[src/rtl/boot_loader_defs.sv]
// Shared definitions for the program loader: record command codes and FSM states.
package boot_loader_defs;

  localparam logic [7:0] CMD_WRITE = 8'h01;
  localparam logic [7:0] CMD_FILL  = 8'h02;
  localparam logic [7:0] CMD_RUN   = 8'h03;

  typedef enum logic [3:0] {
    S_CMD,
    S_ADDR,
    S_LEN,
    S_DATA,
    S_FVAL,
    S_FILL,
    S_CSUM,
    S_RUN,
    S_ERR
  } state_t;

  function automatic logic state_accepts(input state_t s);
    return s inside {S_CMD, S_ADDR, S_LEN, S_DATA, S_FVAL, S_CSUM};
  endfunction

endpackage

[src/rtl/boot_loader.sv]
// Framed-record program loader: writes the 6502 program RAM while holding the
// core in reset, then releases it with the reset vector from a RUN record.
module boot_loader
  import boot_loader_defs::*;
#(
  parameter int unsigned ADDR_W = 16,
  parameter int unsigned LEN_W  = 8,
  parameter int unsigned DATA_W = 8
) (
  input  logic              clk,
  input  logic              rst,
  input  logic [7:0]        in_data,
  input  logic              in_valid,
  output logic              in_ready,
  input  logic              restart,
  output logic [ADDR_W-1:0] mem_addr,
  output logic [DATA_W-1:0] mem_data,
  output logic              mem_write_en,
  output logic              cpu_rst,
  output logic [ADDR_W-1:0] pc_reset,
  output logic              done,
  output logic              err
);

  localparam int unsigned ADDR_BYTES = (ADDR_W + 7) / 8;
  localparam int unsigned IDX_W      = $clog2(ADDR_BYTES + 1);
  localparam int unsigned CNT_W      = LEN_W + 1;

  if (DATA_W != 8) begin : g_bad_data_w
    $error("boot_loader: DATA_W must be 8");
  end
  if (LEN_W < 1 || LEN_W > 8) begin : g_bad_len_w
    $error("boot_loader: LEN_W must be 1..8");
  end

  state_t              state;
  logic                live;
  logic [7:0]          cmd;
  logic [7:0]          sum;
  logic [DATA_W-1:0]   fill_val;
  logic [ADDR_W-1:0]   addr;
  logic [IDX_W-1:0]    abytes_left;
  logic [CNT_W-1:0]    len;
  logic                take;
  logic [LEN_W-1:0]    len_field;

  // live keeps in_ready low throughout reset even though state resets to S_CMD
  assign in_ready  = live & state_accepts(state);
  assign take      = in_valid & in_ready;
  assign len_field = in_data[LEN_W-1:0];

  always_ff @(posedge clk or negedge rst) begin
    if (!rst) begin
      state        <= S_CMD;
      live         <= 1'b0;
      cmd          <= '0;
      sum          <= '0;
      fill_val     <= '0;
      addr         <= '0;
      abytes_left  <= '0;
      len          <= '0;
      mem_addr     <= '0;
      mem_data     <= '0;
      mem_write_en <= 1'b0;
      cpu_rst      <= 1'b0;
      pc_reset     <= '0;
      done         <= 1'b0;
      err          <= 1'b0;
    end else begin
      live         <= 1'b1;
      mem_write_en <= 1'b0;
      if (restart) begin
        state   <= S_CMD;
        err     <= 1'b0;
        done    <= 1'b0;
        cpu_rst <= 1'b0;
      end else begin
        case (state)
          S_CMD: if (take) begin
            cmd <= in_data;
            sum <= in_data;
            if (in_data inside {CMD_WRITE, CMD_FILL, CMD_RUN}) begin
              state       <= S_ADDR;
              abytes_left <= IDX_W'(ADDR_BYTES - 1);
            end else begin
              state <= S_ERR;
              err   <= 1'b1;
            end
          end
          S_ADDR: if (take) begin
            sum  <= 8'(sum + in_data);
            // shifting big-endian bytes through an ADDR_W register truncates to the low bits
            addr <= ADDR_W'({addr, in_data});
            if (abytes_left == '0) state <= S_LEN;
            else abytes_left <= abytes_left - IDX_W'(1);
          end
          S_LEN: if (take) begin
            sum <= 8'(sum + in_data);
            len <= (len_field == '0) ? (CNT_W'(1) << LEN_W) : CNT_W'(len_field);
            if (cmd == CMD_WRITE) state <= S_DATA;
            else if (cmd == CMD_FILL) state <= S_FVAL;
            else if (in_data != 8'h00) begin
              state <= S_ERR;
              err   <= 1'b1;
            end else state <= S_CSUM;
          end
          S_DATA: if (take) begin
            sum          <= 8'(sum + in_data);
            mem_write_en <= 1'b1;
            mem_addr     <= addr;
            mem_data     <= in_data;
            addr         <= addr + ADDR_W'(1);
            len          <= len - CNT_W'(1);
            if (len == CNT_W'(1)) state <= S_CSUM;
          end
          S_FVAL: if (take) begin
            sum      <= 8'(sum + in_data);
            fill_val <= in_data;
            state    <= S_FILL;
          end
          S_FILL: begin
            mem_write_en <= 1'b1;
            mem_addr     <= addr;
            mem_data     <= fill_val;
            addr         <= addr + ADDR_W'(1);
            len          <= len - CNT_W'(1);
            if (len == CNT_W'(1)) state <= S_CSUM;
          end
          S_CSUM: if (take) begin
            if (8'(sum + in_data) == 8'h00) begin
              if (cmd == CMD_RUN) begin
                state    <= S_RUN;
                pc_reset <= addr;
                cpu_rst  <= 1'b1;
                done     <= 1'b1;
              end else state <= S_CMD;
            end else begin
              state <= S_ERR;
              err   <= 1'b1;
            end
          end
          S_RUN, S_ERR: ;
          default: state <= S_CMD;
        endcase
      end
    end
  end

endmodule
[config.mk]
export PLATFORM = asap7
export DESIGN_NAME = boot_loader
export DESIGN_NICKNAME = d
export VERILOG_FILES = /design/src/rtl/boot_loader_defs.sv /design/src/rtl/boot_loader.sv
export SDC_FILE = /design/constraint.sdc
export NUM_CORES = 1
export LEC_CHECK = 0
export ABC_CLOCK_PERIOD_IN_PS = 365
export BUFFER_PORTS_ARGS = -buffer_cell BUFx2_ASAP7_75t_R
export CAP_MARGIN = 40
export CORE_AREA = 1.5 1.5 16.6 16.8
export CORNER = BC
export CTS_CLUSTER_SIZE = 12
export DETAILED_ROUTE_END_ITERATION = 16
export DIE_AREA = 0 0 18.1 18.3
export PLACE_DENSITY = 0.67
export RECOVER_POWER = 100
export SLEW_MARGIN = 20
export SYNTH_ARGS = -nofsm -noshare
export SYNTH_HDL_FRONTEND = slang
export SYNTH_SLANG_ARGS = --single-unit
[constraint.sdc]
# times in ps, capacitances in fF
create_clock -name clk -period 365 [get_ports clk]
set_clock_uncertainty 10 [all_clocks]
set_input_delay 54.75 -clock clk [delete_from_list [all_inputs] [get_ports clk]]
set_output_delay 54.75 -clock clk [all_outputs]
set_load 1 [all_outputs]
* Yosys cells after proc, flatten, opt, wreduce, memory -nomap -nowiden
Index checks and enable logic that the tools add are counted.
** Operators by class
- Equal/unequal tests :: 35
- Add/sub/neg operators :: 4
- Bitwise logic cells :: 3
- Multiplexer cells :: 52
- Reduce and logical (&&, ||, !) cells :: 30
** Operator list (number)
- $mux W4 :: 14
- $mux W16 :: 3
- $pmux W16 S3 :: 1
- $eq A8 B2 Y1 const B :: 4
- $pmux W16 S2 :: 1
- $pmux W4 S8 :: 1
- $pmux W8 S2 :: 2
- $ne A3 B3 Y1 const B :: 10
- $mux W9 :: 3
- $pmux W9 S3 :: 1
- $add A16 B1 Y16 const B :: 1
- $eq A4 B3 Y1 const B :: 4
- $eq A8 B1 Y1 const B :: 2
- $logic_not A8 Y1 :: 2
- $mux W1 :: 16
- $mux W8 :: 2
- $reduce_and A4 Y1 :: 4
- $reduce_bool A2 Y1 :: 7
- $ne A2 B2 Y1 const B :: 6
- $eq A9 B1 Y1 const B :: 1
- $reduce_and A3 Y1 :: 3
- $reduce_and A9 Y1 :: 1
- $reduce_bool A3 Y1 :: 3
- $sub A9 B1 Y9 const B :: 1
- 24 further kinds :: 31
** Word-level totals
- Output and inout port bits :: 45
- Bits of input ports :: 12
- Register bits :: 99

* Logic depth before layout (Yosys ltp)
Gate-level depths: netlist of the first run.
- Word-level depth :: 7
- Depth in mapped cells :: 13
- Mapped depth without buffers :: 10

* Worst setup path after synthesis of the first run
No wires, ideal clock.
- Path kind :: input to register
- Start :: in in_data[0]
- End :: reg state[0]
- Setup time :: 14.8 ps
- Required time :: 340.2 ps
- Data arrival time :: 309.1 ps
- Stages :: 12
- Buffers on the path :: 3
- Slack :: 31.1 ps
- Cells stage by stage :: BUFx2 AND2x2 FAx1 BUFx3 XNOR2x2 XNOR2x1 AND5x1 AND3x1 OA211x2 BUFx2 AND5x1 OA211x2
** Between the ends
- Longest elaborated chain between the ends :: 6
** RTL lines
- from (decl) :: RTL line boot_loader.sv:12 : input logic [7:0] in_data,
- $add A8 B8 Y8, or another cell as far along :: RTL line boot_loader.sv:130 : if (8'(sum + in_data) == 8'h00) begin
- $logic_not A8 Y1 or $reduce_bool A3 Y1 (tied branches) :: RTL line boot_loader.sv:130, boot_loader.sv:82
- $mux W4, on equally long branches :: RTL line boot_loader.sv:130, boot_loader.sv:82
- $mux W4, on equally long branches :: RTL line boot_loader.sv:129, boot_loader.sv:79
- $pmux W4 S8 * :: RTL line boot_loader.sv:78 : case (state)
- $mux W4 * :: RTL line boot_loader.sv:72 : if (restart) begin
- to (signal assigned) :: RTL line boot_loader.sv:73 : state <= S_CMD;
- to (signal assigned) :: RTL line boot_loader.sv:83 : state <= S_ADDR;
- to (signal assigned) :: RTL line boot_loader.sv:132 : state <= S_RUN;
- to (decl) :: RTL line boot_loader.sv:36 : state_t state;
Mark *: on every way between the ends. The rest lies on a longest branch, timed or not. The select of a mux whose other input is x is not followed.
A chain may end at the register's enable or synchronous reset.

* Worst setup path in the final report of the first run
- Start :: reg sum[0]
- End :: reg pc_reset[8]
** Between the ends
- Longest elaborated chain between the ends :: 3
** RTL lines
- from (decl) :: RTL line boot_loader.sv:39 : logic [7:0] sum;
- from (signal assigned) :: RTL line boot_loader.sv:81 : sum <= in_data;
- from (signal assigned) :: RTL line boot_loader.sv:91 : sum <= 8'(sum + in_data);
- from (signal assigned) :: RTL line boot_loader.sv:98 : sum <= 8'(sum + in_data);
- $add A8 B8 Y8 :: RTL line boot_loader.sv:130
- $logic_not A8 Y1 :: RTL line boot_loader.sv:130
- $reduce_and A5 Y1 (no source line)
- to (signal assigned) :: RTL line boot_loader.sv:133 : pc_reset <= addr;
- to (decl) :: RTL line boot_loader.sv:20 : output logic [ADDR_W-1:0] pc_reset,
Every way passes these cells.

==> flow_summary.html, run 1 <==
<table>
<tr><th>Metric</th><th>Value</th></tr>
<tr><th colspan="2">Clock network</th></tr>
<tr><td>CTS Buffer Depth</td><td>2</td></tr>
<tr><td>Setup fix buffers added after clock tree synthesis</td><td>0</td></tr>
<tr><td># clock sinks</td><td>99</td></tr>
<tr><td>Inserted Clock Buffers</td><td>9</td></tr>
<tr><td>PostCTS Resize Cnt</td><td>0</td></tr>
<tr><td>Number of hold buffers added after cts</td><td>0</td></tr>
<tr><td>Clock input transition at the sequential cells of the worst setup and hold paths</td><td>25 ps</td></tr>
<tr><td>TritonCTS clock tree</td><td>built</td></tr>
<tr><td>Clock insertion delay at the later pin of the skew report</td><td>52 ps</td></tr>
<tr><td>CTS root buf</td><td>BUFx4</td></tr>
<tr><td>H-Tree Depth</td><td>3</td></tr>
<tr><th colspan="2">Pwr</th></tr>
<tr><td>Total power density per cell area</td><td>21400 nW/um2</td></tr>
<tr><td>Part of the total power dissipated in the clock network</td><td>0.110</td></tr>
<tr><td>Static Leakage</td><td>50.9 nW</td></tr>
<tr><td>Switching power as a share of total power</td><td>0.422</td></tr>
<tr><td>Comb power frac</td><td>0.504</td></tr>
<tr><td>Proportion of power drawn by flip-flops and latches</td><td>0.385</td></tr>
<tr><td>Max rail drop VDD</td><td>5.83 mV</td></tr>
<tr><td>Power after layout</td><td>~2.2 mW</td></tr>
<tr><td>Int Power</td><td>approximately 1.2 mW</td></tr>
<tr><td>Net Switching</td><td>0.908 mW</td></tr>
<tr><th colspan="2">Global route</th></tr>
<tr><td>Congestion Overflow GR</td><td>0</td></tr>
<tr><td>Largest net degree at the start of global routing</td><td>64</td></tr>
<tr><td>Global-route usage over all layers</td><td>0.0699</td></tr>
<tr><td>Global-route wire length before repair</td><td>between 3000 and 4000 um</td></tr>
<tr><td>Number of global-route vias before repair</td><td>between 5000 and 6000</td></tr>
<tr><th colspan="2">Detailed routing</th></tr>
<tr><td>Antenna Nets Post-Route</td><td>0</td></tr>
<tr><td>Router iterations before antenna repair</td><td>4</td></tr>
<tr><td>WL final</td><td>1930 um</td></tr>
<tr><td>Average routed wire per standard cell</td><td>2.12 um</td></tr>
<tr><td>Routed vias</td><td>6577</td></tr>
<tr><td>Iter 0 DRT Violations</td><td>189</td></tr>
<tr><td>Drt via density</td><td>a little over 7</td></tr>
<tr><td>Remaining DRCs</td><td>0</td></tr>
<tr><th colspan="2">Setup path</th></tr>
<tr><td>Cells on worst reg2reg path</td><td>11</td></tr>
<tr><td>Origin of the worst setup path</td><td>sum[0]$_DFFE_PN0P_</td></tr>
<tr><td>Top Family by Delay on Critical Path</td><td>simple AND/OR/NAND/NOR gates</td></tr>
<tr><td>Slowest stage cell, crit path</td><td>DFFASRHQNx1</td></tr>
<tr><td>Max incr delay on CP</td><td>52 ps</td></tr>
<tr><td>Most prevalent standard cell on the critical path</td><td>BUFx2</td></tr>
<tr><td>Reg-to-reg startpoint</td><td>sum[0]$_DFFE_PN0P_</td></tr>
<tr><td>Capturing point of the worst reg2reg path</td><td>pc_reset[8]$_DFFE_PN0P_</td></tr>
<tr><td>Critical Path AT</td><td>approximately 370 ps</td></tr>
<tr><td>Worst-path fanout max</td><td>16</td></tr>
<tr><td>Critical Setup Path Class</td><td>flop to flop</td></tr>
<tr><td>Worst endpoint required time</td><td>392 ps</td></tr>
<tr><td>Worst setup slack for register-to-register paths</td><td>27 ps</td></tr>
<tr><td>Buf+Inv Stages, Crit Path</td><td>3</td></tr>
<tr><td>Critical-path cell list</td><td>INVx1, AND2x2, FAx1, BUFx2, AOI22x1, AO221x1, AND3x1, OR5x1, OR4x1, BUFx2, AOI21x1</td></tr>
<tr><td>CP endpoint</td><td>pc_reset[8]$_DFFE_PN0P_</td></tr>
<tr><td>Worst setup SP type</td><td>flop</td></tr>
<tr><td>Category of the worst setup path capture point</td><td>flop</td></tr>
<tr><td>Number of gates on the worst path with buffers counted</td><td>11</td></tr>
<tr><th colspan="2">Synth</th></tr>
<tr><td>Sequential share of the synthesized area</td><td>0.420</td></tr>
<tr><td>Synthesis-stage register bit count</td><td>99</td></tr>
<tr><td>Mean post-synth cell area</td><td>0.136 um2</td></tr>
<tr><td>Yosys synthesis warning count</td><td>1</td></tr>
<tr><td>Async S/R FF share, synth</td><td>1.00</td></tr>
<tr><td>Most common flop cell mapped by yosys</td><td>DFFASRHQNx1</td></tr>
<tr><td>Count of unique library cells instantiated by Yosys</td><td>44</td></tr>
<tr><td>Number of instances in the synthesized netlist</td><td>656</td></tr>
<tr><td>Syn Std Cell Area</td><td>around 90 um2</td></tr>
<tr><th colspan="2">Place</th></tr>
<tr><td>Post-place setup slack</td><td>about 42 ps</td></tr>
<tr><td># port buffers</td><td>56</td></tr>
<tr><td>Weighted congestion reported at the end of routability-driven placement</td><td>0.551</td></tr>
<tr><td>Dpl hpwl</td><td>1400 um</td></tr>
<tr><th colspan="2">STA</th></tr>
<tr><td>Setup repair after global routing missed its margin</td><td>no</td></tr>
<tr><td>Final-report max-slew violation count</td><td>0</td></tr>
<tr><td>Final Hold Fails</td><td>0</td></tr>
<tr><td>Slew at the pin with the worst max-slew slack</td><td>around 240 ps</td></tr>
<tr><td>Final Worst Setup Slack</td><td>~27 ps</td></tr>
<tr><td>Post-route clock period utilization</td><td>0.927</td></tr>
<tr><td>Worst-case headroom to the max-slew limit</td><td>0.264</td></tr>
<tr><td>TNS Setup</td><td>0 ps</td></tr>
<tr><td>Time the final worst path needs with I/O delays and setup</td><td>338 ps</td></tr>
<tr><td>Highest Clock Rate</td><td>2960 MHz</td></tr>
<tr><td>Worst Hold Slack</td><td>7.72 ps</td></tr>
<tr><td>Final count of negative-setup-slack endpoints</td><td>0</td></tr>
<tr><th colspan="2">Final layout</th></tr>
<tr><td>Most common library cell in the layout ignoring fill and taps</td><td>TIEHIx1</td></tr>
<tr><td>Fraction of layout instances using a drive strength above 1</td><td>0.235</td></tr>
<tr><td>Number of nets in the layout</td><td>805</td></tr>
<tr><td>Synth-to-Final Area Change</td><td>12.4%</td></tr>
<tr><td>Highest-count cells in the layout ignoring fill and taps</td><td>TIEHIx1, DFFASRHQNx1, INVx1</td></tr>
<tr><td>Share of the core filled with cells in the final layout</td><td>0.440</td></tr>
<tr><td>Number of antenna cells inserted</td><td>0</td></tr>
<tr><th colspan="2">Run status</th></tr>
<tr><td>Status</td><td>complete, no violations</td></tr>
<tr><th colspan="2">Hold path</th></tr>
<tr><td>Worst hold path class</td><td>input port to asynchronous set/reset pin</td></tr>
<tr><th colspan="2">Die</th></tr>
<tr><td>Die area</td><td>approximately 330 um2</td></tr>
<tr><td>Core Rows</td><td>56</td></tr>
<tr><td>Core Region</td><td>228 um2</td></tr>
<tr><td>Effective utilization at floorplan</td><td>0.392</td></tr>
<tr><td>IO Count</td><td>57</td></tr>
<tr><td>Vertical extent of the die</td><td>between 15 and 20 um</td></tr>
<tr><td>Chip Width</td><td>18.1 um</td></tr>
<tr><th colspan="2">Flow run</th></tr>
<tr><td>Max-Cap Viols</td><td>0</td></tr>
</table>
-- worst min-delay path by stage --
stage	start	to	slack, ps	cells after the start
after floorplan	len[7]$_DFFE_PN0P_	len[7]$_DFFE_PN0P_	27	1
after global placement	len[7]$_DFFE_PN0P_	len[7]$_DFFE_PN0P_	28	1
after detailed placement	len[7]$_DFFE_PN0P_	len[7]$_DFFE_PN0P_	28	1
after CTS	rst	mem_data[4]$_DFFE_PN0P_	13	1
after global routing	rst	mem_data[0]$_DFFE_PN0P_	11	1
final	rst	mem_data[4]$_DFFE_PN0P_	8	1
-- per-stage QoR --
step                      cell area (um2)  instances
after floorplan                      93.6        755
after global placement               98.5        893
after detailed placement             98.5        893
after CTS                             101        909
after global routing                  100        909
final                                 100        909
-- Yosys cell counts, drive strengths merged (3+ instances only) --
master,instances,share of area
AND2,19,0.019
AND3,27,0.027
AND4,20,0.023
AND5,4,0.0052
AO21,75,0.074
AO22,19,0.028
AO221,3,0.0049
AO32,8,0.010
AOI21,37,0.048
AOI22,6,0.0098
BUF,43,0.041
DFFASRHQN,99,0.42
INV,93,0.047
NAND2,36,0.035
NOR2,30,0.029
OA21,35,0.040
OA211,21,0.027
OAI21,5,0.0065
OAI22,8,0.013
OR2,4,0.0039
OR3,26,0.026
OR4,6,0.0069
OR5,5,0.0065
XNOR2,9,0.016
XOR2,6,0.011
-- power groups by stage --
| stage | logic (mW) | registers (mW) | clock network (mW) |
|---|---|---|---|
| after CTS | 1.09 | 0.827 | 0.240 |
| final | 1.08 | 0.829 | 0.238 |
| after global routing | 1.14 | 0.840 | 0.252 |
| after global placement | 1.08 | 0.839 | 0 |
| after detailed placement | 1.08 | 0.840 | 0 |
| after floorplan | 0.966 | 0.785 | 0 |
-- state kept, by name, summed over array words and instances, names as in the netlist, 8 cells and up --
signal and flops:
len 9, sum 8, addr 16, pc_reset 16, mem_data 8, fill_val 8, mem_addr 16, cmd 8
-- cell type report --
cell class                      count  area [um2]
Multi-Input combinational cell    420        43.8
Fill cell                        1149         127
Timing Repair Buffer               69        5.15
Clock buffer                        9       0.919
Tap cell                          112        3.27
Sequential cell                    99        37.5
Tie cell                          100        4.37
Inverter                           93        4.14
Clock inverter                      7        1.11
-- metal layers --
metal	up-vias	routed length [um]	global-route usage	share of wire
M4	38	152	0.0153	0.079
M5	0	31	0.0136	0.016
M3	386	972	0.137	0.50
M2	3709	769	0.175	0.40
M6	0	0	0	0
M1	2444	-	-	-
M7	-	0	0	0
-- kinds of logic (layout without fill, tap and decap cells) --
kind of cell	count (synthesis)	count (layout)	share of synthesized area
AOI/OAI and AO/OA	222	222	0.272
xor gates and xnor gates	15	15	0.0273
adders and majority gates	3	3	0.00523
buffers and inverters	136	178	0.0876
DFF	99	99	0.420
other	1	100	0.000490
and+or+nand+nor	180	180	0.187
(Power assumes the default switching activity.)
==> run 2: changes to the inputs <==
--- a/config.mk
+++ b/config.mk
@@ -8,13 +8,13 @@
 export ABC_CLOCK_PERIOD_IN_PS = 365
 export BUFFER_PORTS_ARGS = -buffer_cell BUFx2_ASAP7_75t_R
 export CAP_MARGIN = 40
-export CORE_AREA = 1.5 1.5 16.6 16.8
+export CORE_AREA = 1.5 1.5 18.9 19.1
 export CORNER = BC
 export CTS_CLUSTER_SIZE = 12
 export DETAILED_ROUTE_END_ITERATION = 16
-export DIE_AREA = 0 0 18.1 18.3
-export PLACE_DENSITY = 0.67
-export RECOVER_POWER = 100
+export DIE_AREA = 0 0 20.4 20.6
+export PLACE_DENSITY = 0.56
+export RECOVER_POWER = 25
 export SLEW_MARGIN = 20
 export SYNTH_ARGS = -nofsm -noshare
 export SYNTH_HDL_FRONTEND = slang
==> run 2 against run 1 <==
- the run now ends with capacitance limit, slew limit unresolved
- core utilization shrank 10 points
- total power grew 1.8%
- fmax grew 2.0%
- worst hold slack gained 5.9 ps
- final cell count grew 1.9%
- largest cell class unchanged
- highest routed layer unchanged
==> flow_summary.html, run 2 (synthesis gave the netlist of run 1 again) <==
<table>
<tr><th>Metric</th><th>Value</th></tr>
<tr><th colspan="2">Setup path</th></tr>
<tr><td>Category of the worst setup path capture point</td><td>flop</td></tr>
<tr><td>Worst-path fanout max</td><td>16</td></tr>
<tr><td>Top Family by Delay on Critical Path</td><td>simple AND/OR/NAND/NOR gates</td></tr>
<tr><td>Buf+Inv Stages, Crit Path</td><td>3</td></tr>
<tr><td>Slowest stage cell, crit path</td><td>DFFASRHQNx1</td></tr>
<tr><td>Worst setup SP type</td><td>flop</td></tr>
<tr><td>Critical Setup Path Class</td><td>flop to flop</td></tr>
<tr><td>Worst endpoint required time</td><td>394 ps</td></tr>
<tr><td>Critical Path AT</td><td>360 ps</td></tr>
<tr><td>Max incr delay on CP</td><td>~52 ps</td></tr>
<tr><td>Most prevalent standard cell on the critical path</td><td>INVx1</td></tr>
<tr><td>Critical-path cell list</td><td>INVx1, AND2x2, FAx1, XNOR2x2, XNOR2x1, AND5x1, INVx1, OR5x1, OR4x1, BUFx3, AOI21x1</td></tr>
<tr><th colspan="2">Run status</th></tr>
<tr><td>Failing checks</td><td>capacitance limit, slew limit</td></tr>
<tr><td>Status</td><td>finished, violations left</td></tr>
<tr><th colspan="2">Detailed routing</th></tr>
<tr><td>Antenna Nets Post-Route</td><td>0</td></tr>
<tr><td>Average routed wire per standard cell</td><td>2.18 um</td></tr>
<tr><td>Length of routed M4 wiring</td><td>roughly 150 um</td></tr>
<tr><td>Remaining DRCs</td><td>0</td></tr>
<tr><td>Routed vias</td><td>6632</td></tr>
<tr><td>WL final</td><td>around 2000 um</td></tr>
<tr><td>Wl on M2</td><td>859 um</td></tr>
<tr><td>Wire length on M3</td><td>980 um</td></tr>
<tr><td>Iter 0 DRT Violations</td><td>about 180</td></tr>
<tr><td>Router iterations before antenna repair</td><td>4</td></tr>
<tr><td>Drt via density</td><td>7.16</td></tr>
<tr><th colspan="2">Die</th></tr>
<tr><td>Die area</td><td>roughly 420 um2</td></tr>
<tr><td>Effective utilization at floorplan</td><td>0.297</td></tr>
<tr><td>Core Region</td><td>300 um2</td></tr>
<tr><td>Vertical extent of the die</td><td>20.6 um</td></tr>
<tr><td>IO Count</td><td>57</td></tr>
<tr><td>Chip Width</td><td>20.4 um</td></tr>
<tr><td>Core Rows</td><td>64</td></tr>
<tr><th colspan="2">Clock network</th></tr>
<tr><td>Number of hold buffers added after cts</td><td>0</td></tr>
<tr><td>CTS Buffer Depth</td><td>2</td></tr>
<tr><td>Setup fix buffers added after clock tree synthesis</td><td>0</td></tr>
<tr><td>CTS root buf</td><td>BUFx4</td></tr>
<tr><td>Clock input transition at the sequential cells of the worst setup and hold paths</td><td>roughly 28 ps</td></tr>
<tr><td># clock sinks</td><td>99</td></tr>
<tr><td>TritonCTS clock tree</td><td>built</td></tr>
<tr><td>H-Tree Depth</td><td>3</td></tr>
<tr><td>Clock insertion delay at the later pin of the skew report</td><td>54 ps</td></tr>
<tr><td>Inserted Clock Buffers</td><td>9</td></tr>
<tr><td>PostCTS Resize Cnt</td><td>0</td></tr>
<tr><th colspan="2">Final layout</th></tr>
<tr><td>Fraction of layout instances using a drive strength above 1</td><td>0.241</td></tr>
<tr><td>Number of nets in the layout</td><td>806</td></tr>
<tr><td>Synth-to-Final Area Change</td><td>14.0%</td></tr>
<tr><td>Total area of multi-input combinational cells</td><td>43.9 um2</td></tr>
<tr><td>Most common library cell in the layout ignoring fill and taps</td><td>TIEHIx1</td></tr>
<tr><td>Number of antenna cells inserted</td><td>0</td></tr>
<tr><td>Combined flip-flop and latch cell area</td><td>37.5 um2</td></tr>
<tr><td>Registers with the highest flip-flop counts</td><td>addr x16, mem_addr x16, pc_reset x16</td></tr>
<tr><td>Highest-count cells in the layout ignoring fill and taps</td><td>TIEHIx1, DFFASRHQNx1, INVx1</td></tr>
<tr><td>Share of the core filled with cells in the final layout</td><td>0.339</td></tr>
<tr><td>Fill cell total of the finished layout</td><td>1474</td></tr>
<tr><th colspan="2">Global route</th></tr>
<tr><td>Global-route usage over all layers</td><td>0.0582</td></tr>
<tr><td>Largest net degree at the start of global routing</td><td>100</td></tr>
<tr><td>Global-route wire length before repair</td><td>3160 um</td></tr>
<tr><td>Number of global-route vias before repair</td><td>a little under 6000</td></tr>
<tr><td>Congestion Overflow GR</td><td>0</td></tr>
<tr><th colspan="2">Hold path</th></tr>
<tr><td>Worst hold path class</td><td>input port to flop</td></tr>
<tr><th colspan="2">Place</th></tr>
<tr><td>Weighted congestion reported at the end of routability-driven placement</td><td>0.551</td></tr>
<tr><td>Dpl hpwl</td><td>1430 um</td></tr>
<tr><td># port buffers</td><td>56</td></tr>
<tr><th colspan="2">Pwr</th></tr>
<tr><td>Total power density per cell area</td><td>21500 nW/um2</td></tr>
<tr><td>Max rail drop VDD</td><td>4.41 mV</td></tr>
<tr><td>Static Leakage</td><td>51.7 nW</td></tr>
<tr><td>Power after layout</td><td>2.19 mW</td></tr>
<tr><th colspan="2">STA</th></tr>
<tr><td>Highest Clock Rate</td><td>3020 MHz</td></tr>
<tr><td>Final count of negative-setup-slack endpoints</td><td>0</td></tr>
<tr><td>Final-report max-slew violation count</td><td>100</td></tr>
<tr><td>Time the final worst path needs with I/O delays and setup</td><td>~330 ps</td></tr>
<tr><td>Final Hold Fails</td><td>0</td></tr>
<tr><td>Worst-case headroom to the max-slew limit</td><td>-0.152</td></tr>
<tr><td>Slew at the pin with the worst max-slew slack</td><td>369 ps</td></tr>
<tr><td>TNS Setup</td><td>0 ps</td></tr>
<tr><td>Setup repair after global routing missed its margin</td><td>no</td></tr>
<tr><td>Post-route clock period utilization</td><td>0.909</td></tr>
<tr><th colspan="2">Flow run</th></tr>
<tr><td>Max-Cap Viols</td><td>1</td></tr>
</table>
## run 2: cell count changes in the layout (fill, tap and decap cells not counted), sizes merged
cell     delta
BUF         +1
INV         -3
CKINVDC     +3
## run 2: final timing paths
path                                                 end  depth (start not counted)          startpoint  slack, ps
worst max-delay path             pc_reset[9]$_DFFE_PN0P_                         11  sum[0]$_DFFE_PN0P_         33
min in group asynchronous       mem_addr[12]$_DFFE_PN0P_                          2                 rst         61
worst min register to register        len[7]$_DFFE_PN0P_                          1  len[7]$_DFFE_PN0P_         29
max in group asynchronous                err$_DFFE_PN0P_                          2                 rst        203
worst min-delay path                  cmd[6]$_DFFE_PN0P_                          2          in_data[6]         14
worst max register to register   pc_reset[9]$_DFFE_PN0P_                         11  sum[0]$_DFFE_PN0P_         33
## run 2: metal layers
metal	up-vias	global-route usage	share of wire
M7	-	0	0
M6	0	0	0
M5	0	0.0114	0.014
M4	35	0.0148	0.076
M3	326	0.114	0.48
M2	3827	0.143	0.42
M1	2444	-	-
## run 2: metrics by stage
step,hold slack [ps],std cells,worst slack (ps),cell area [um2]
final,13.6,926,33.4,102
after global routing,10.9,926,27.1,102
after CTS,11.9,926,37.6,102
after detailed placement,28.6,910,37.1,99.1
after global placement,28.2,910,36.6,99.1
after floorplan,27.1,755,31.1,93.6
## run 2: area by class of cell
class                           instances  area share
Timing Repair Buffer                   70      0.0526
Multi-Input combinational cell        420       0.431
Sequential cell                        99       0.369
Tie cell                              100      0.0430
Clock buffer                            9     0.00902
Inverter                               93      0.0408
Tap cell                              128      0.0367
Clock inverter                          7      0.0183
## run 2: where the power goes
| group | internal, mW | total, mW | switching (mW) |
|---|---|---|---|
| registers | 0.637 | 0.824 | 0.187 |
| logic | 0.536 | 1.10 | 0.561 |
| clock network | 0.0848 | 0.268 | 0.184 |
## run 2: worst reg2reg max path: cells and delay by family, from the launching register on
family,cells,stage delay [ps]
xor gates and xnor gates,2,45
and+or+nand+nor,4,113
DFF,1,52
adders and majority gates,1,30
AOI/OAI and AO/OA,1,24
buffers and inverters,3,44
==> run 3: changes to the inputs <==
--- a/config.mk
+++ b/config.mk
@@ -8,12 +8,13 @@
 export ABC_CLOCK_PERIOD_IN_PS = 365
 export BUFFER_PORTS_ARGS = -buffer_cell BUFx2_ASAP7_75t_R
 export CAP_MARGIN = 40
-export CORE_AREA = 1.5 1.5 18.9 19.1
+export CORE_AREA = 1.5 1.5 13.7 13.9
 export CORNER = BC
+export CTS_CLUSTER_DIAMETER = 5
 export CTS_CLUSTER_SIZE = 12
 export DETAILED_ROUTE_END_ITERATION = 16
-export DIE_AREA = 0 0 20.4 20.6
-export PLACE_DENSITY = 0.56
+export DIE_AREA = 0 0 15.2 15.4
+export PLACE_DENSITY = 0.91
 export RECOVER_POWER = 25
 export SLEW_MARGIN = 20
 export SYNTH_ARGS = -nofsm -noshare
==> run 3 against run 2 <==
- the flow now finishes without violations
- die area shrank 44%
- first-iteration DRC count increased by 34%
- total power down 1.1%
- sequential share of layout area rose by 0.82 points
- sequential power grew 1%
- cell area down 2.2%
- final cell count fell by 4.5%
- critical path type unchanged
- largest power group unchanged
==> flow_summary.html, run 3 (synthesis gave the netlist of run 1 again) <==
<table>
<tr><th>Metric</th><th>Value</th></tr>
<tr><th colspan="2">Run status</th></tr>
<tr><td>Status</td><td>complete, no violations</td></tr>
<tr><th colspan="2">Pwr</th></tr>
<tr><td>Int Power</td><td>1.26 mW</td></tr>
<tr><td>Comb power frac</td><td>0.501</td></tr>
<tr><td>Switching power as a share of total power</td><td>0.417</td></tr>
<tr><td>Total power density per cell area</td><td>21700 nW/um2</td></tr>
<tr><td>Static Leakage</td><td>51.1 nW</td></tr>
<tr><td>Max rail drop VDD</td><td>5.85 mV</td></tr>
<tr><td>Part of the total power dissipated in the clock network</td><td>0.115</td></tr>
<tr><td>Net Switching</td><td>0.902 mW</td></tr>
<tr><td>Proportion of power drawn by flip-flops and latches</td><td>0.384</td></tr>
<tr><th colspan="2">STA</th></tr>
<tr><td>Setup repair after global routing missed its margin</td><td>no</td></tr>
<tr><td>Highest Clock Rate</td><td>3020 MHz</td></tr>
<tr><td>Time the final worst path needs with I/O delays and setup</td><td>between 300 and 400 ps</td></tr>
<tr><td>TNS Setup</td><td>0 ps</td></tr>
<tr><td>Final Worst Setup Slack</td><td>33.9 ps</td></tr>
<tr><td>Final count of negative-setup-slack endpoints</td><td>0</td></tr>
<tr><td>Final Hold Fails</td><td>0</td></tr>
<tr><td>Final-report max-slew violation count</td><td>0</td></tr>
<tr><td>Post-route clock period utilization</td><td>0.907</td></tr>
<tr><td>Slew at the pin with the worst max-slew slack</td><td>143 ps</td></tr>
<tr><td>Worst-case headroom to the max-slew limit</td><td>0.553</td></tr>
<tr><th colspan="2">Final layout</th></tr>
<tr><td>Fraction of layout instances using a drive strength above 1</td><td>0.237</td></tr>
<tr><td>Number of nets in the layout</td><td>802</td></tr>
<tr><td>Fill cell total of the finished layout</td><td>681</td></tr>
<tr><td>Highest-count cells in the layout ignoring fill and taps</td><td>TIEHIx1, DFFASRHQNx1, INVx1</td></tr>
<tr><td>Synth-to-Final Area Change</td><td>11.6%</td></tr>
<tr><td>Number of antenna cells inserted</td><td>0</td></tr>
<tr><td>Registers with the highest flip-flop counts</td><td>addr x16, mem_addr x16, pc_reset x16</td></tr>
<tr><td>Most common library cell in the layout ignoring fill and taps</td><td>TIEHIx1</td></tr>
<tr><th colspan="2">Die</th></tr>
<tr><td>Vertical extent of the die</td><td>15.4 um</td></tr>
<tr><td>Chip Width</td><td>15.2 um</td></tr>
<tr><td>Core Rows</td><td>45</td></tr>
<tr><td>Core Region</td><td>around 150 um2</td></tr>
<tr><td>Die area</td><td>around 230 um2</td></tr>
<tr><td>IO Count</td><td>57</td></tr>
<tr><td>Effective utilization at floorplan</td><td>0.605</td></tr>
<tr><th colspan="2">Flow run</th></tr>
<tr><td>Max-Cap Viols</td><td>0</td></tr>
<tr><th colspan="2">Setup path</th></tr>
<tr><td>Max incr delay on CP</td><td>roughly 53 ps</td></tr>
<tr><td>Slowest stage cell, crit path</td><td>DFFASRHQNx1</td></tr>
<tr><td>Critical-path cell list</td><td>INVx1, AND2x2, FAx1, BUFx3, AOI22x1, AO221x1, AND3x1, OR5x1, OR4x1, BUFx3, AOI21x1</td></tr>
<tr><td>Worst-path fanout max</td><td>16</td></tr>
<tr><td>Worst setup SP type</td><td>flop</td></tr>
<tr><td>Category of the worst setup path capture point</td><td>flop</td></tr>
<tr><td>Most prevalent standard cell on the critical path</td><td>BUFx3</td></tr>
<tr><td>Critical Setup Path Class</td><td>flop to flop</td></tr>
<tr><td>Critical Path AT</td><td>357 ps</td></tr>
<tr><td>Worst endpoint required time</td><td>391 ps</td></tr>
<tr><th colspan="2">Place</th></tr>
<tr><td>Post-place setup slack</td><td>39.6 ps</td></tr>
<tr><td># port buffers</td><td>56</td></tr>
<tr><td>Dpl hpwl</td><td>1410 um</td></tr>
<tr><td>Weighted congestion reported at the end of routability-driven placement</td><td>about 0.6</td></tr>
<tr><th colspan="2">Clock network</th></tr>
<tr><td>H-Tree Depth</td><td>3</td></tr>
<tr><td>Setup fix buffers added after clock tree synthesis</td><td>0</td></tr>
<tr><td>PostCTS Resize Cnt</td><td>0</td></tr>
<tr><td>Inserted Clock Buffers</td><td>9</td></tr>
<tr><td>TritonCTS clock tree</td><td>built</td></tr>
<tr><td>Clock input transition at the sequential cells of the worst setup and hold paths</td><td>23 ps</td></tr>
<tr><td># clock sinks</td><td>99</td></tr>
<tr><td>Number of hold buffers added after cts</td><td>0</td></tr>
<tr><td>CTS root buf</td><td>BUFx4</td></tr>
<tr><td>CTS Buffer Depth</td><td>2</td></tr>
<tr><td>Clock insertion delay at the later pin of the skew report</td><td>51 ps</td></tr>
<tr><th colspan="2">Detailed routing</th></tr>
<tr><td>Antenna Nets Post-Route</td><td>0</td></tr>
<tr><td>Drt via density</td><td>7.71</td></tr>
<tr><td>Iter 0 DRT Violations</td><td>239</td></tr>
<tr><td>WL final</td><td>1890 um</td></tr>
<tr><td>Average routed wire per standard cell</td><td>2.14 um</td></tr>
<tr><td>Router iterations before antenna repair</td><td>4</td></tr>
<tr><td>Routed vias</td><td>6818</td></tr>
<tr><td>Remaining DRCs</td><td>0</td></tr>
<tr><th colspan="2">Global route</th></tr>
<tr><td>Global-route wire length before repair</td><td>3040 um</td></tr>
<tr><td>Congestion Overflow GR</td><td>0</td></tr>
<tr><td>Largest net degree at the start of global routing</td><td>43</td></tr>
<tr><td>Number of global-route vias before repair</td><td>6198</td></tr>
<tr><td>Global-route usage over all layers</td><td>0.0981</td></tr>
<tr><th colspan="2">Hold path</th></tr>
<tr><td>Worst hold path class</td><td>input port to asynchronous set/reset pin</td></tr>
</table>
run 3: layout make-up:
type | count | area (um2) | share of cell area
multi-input cells | 420 | 43.9 | 0.441
flip-flops and latches | 99 | 37.5 | 0.377
repair buffers | 66 | 5.00 | 0.0502
tie cells | 100 | 4.37 | 0.0439
inverters | 93 | 4.16 | 0.0417
well taps | 90 | 2.62 | 0.0264
clock buffers | 12 | 1.44 | 0.0145
clock inverters | 4 | 0.583 | 0.00586
run 3: stage by stage:
| stage | cells | total power, mW | utilization | cell area (um2) | hold WS, ps |
|---|---|---|---|---|---|
| detailed placement | 868 | 1.91 | 0.661 | 97.6 | 29.5 |
| finish | 884 | 2.17 | 0.675 | 99.6 | 3.56 |
| floorplan | 755 | 1.75 | - | 93.6 | 27.1 |
| global route | 884 | 2.23 | 0.675 | 99.6 | 2.66 |
| global placement | 868 | 1.89 | 0.661 | 97.6 | 28.1 |
| CTS | 884 | 2.15 | 0.675 | 99.7 | 5.65 |
run 3: power by group through the flow:
stage / logic (mW) / clock network, mW / registers (mW)
finish: 1.09 / 0.248 / 0.832
global route: 1.12 / 0.261 / 0.843
CTS: 1.07 / 0.248 / 0.830
detailed placement: 1.07 / 0 / 0.843
global placement: 1.05 / 0 / 0.837
floorplan: 0.966 / 0 / 0.785
run 3: worst paths after layout:
path	startpoint	end	slack (ps)	depth (start not counted)
max	sum[0]$_DFFE_PN0P_	pc_reset[10]$_DFFE_PN0P_	34	11
min	rst	mem_data[1]$_DFFE_PN0P_	4	1
max reg2reg	sum[0]$_DFFE_PN0P_	pc_reset[10]$_DFFE_PN0P_	34	11
min reg2reg	pc_reset[1]$_DFFE_PN0P_	pc_reset[1]$_DFFE_PN0P_	30	1
max in group asynchronous	rst	addr[11]$_DFFE_PN0P_	241	2
min in group clk	in_data[6]	cmd[6]$_DFFE_PN0P_	17	2
run 3: worst max-delay path, delay by kind of cell, from the launching register on:
family | cells | cell delay [ps]
adder cells (fa/ha/maj) | 1 | 26
buffers and inverters | 3 | 64
AO/OA/AOI/OAI | 3 | 60
flip-flops | 1 | 53
AND/OR/NAND/NOR | 4 | 96
run 3: routing by layer:
metal  GRT usage  routed length [um]  up-vias
M1             -                   -     2437
M2         0.223                 591     3681
M3         0.205                 993      633
M4        0.0250                 254       67
M5        0.0244                  53        0
M6             0                   0        0
M7             0                   0        -
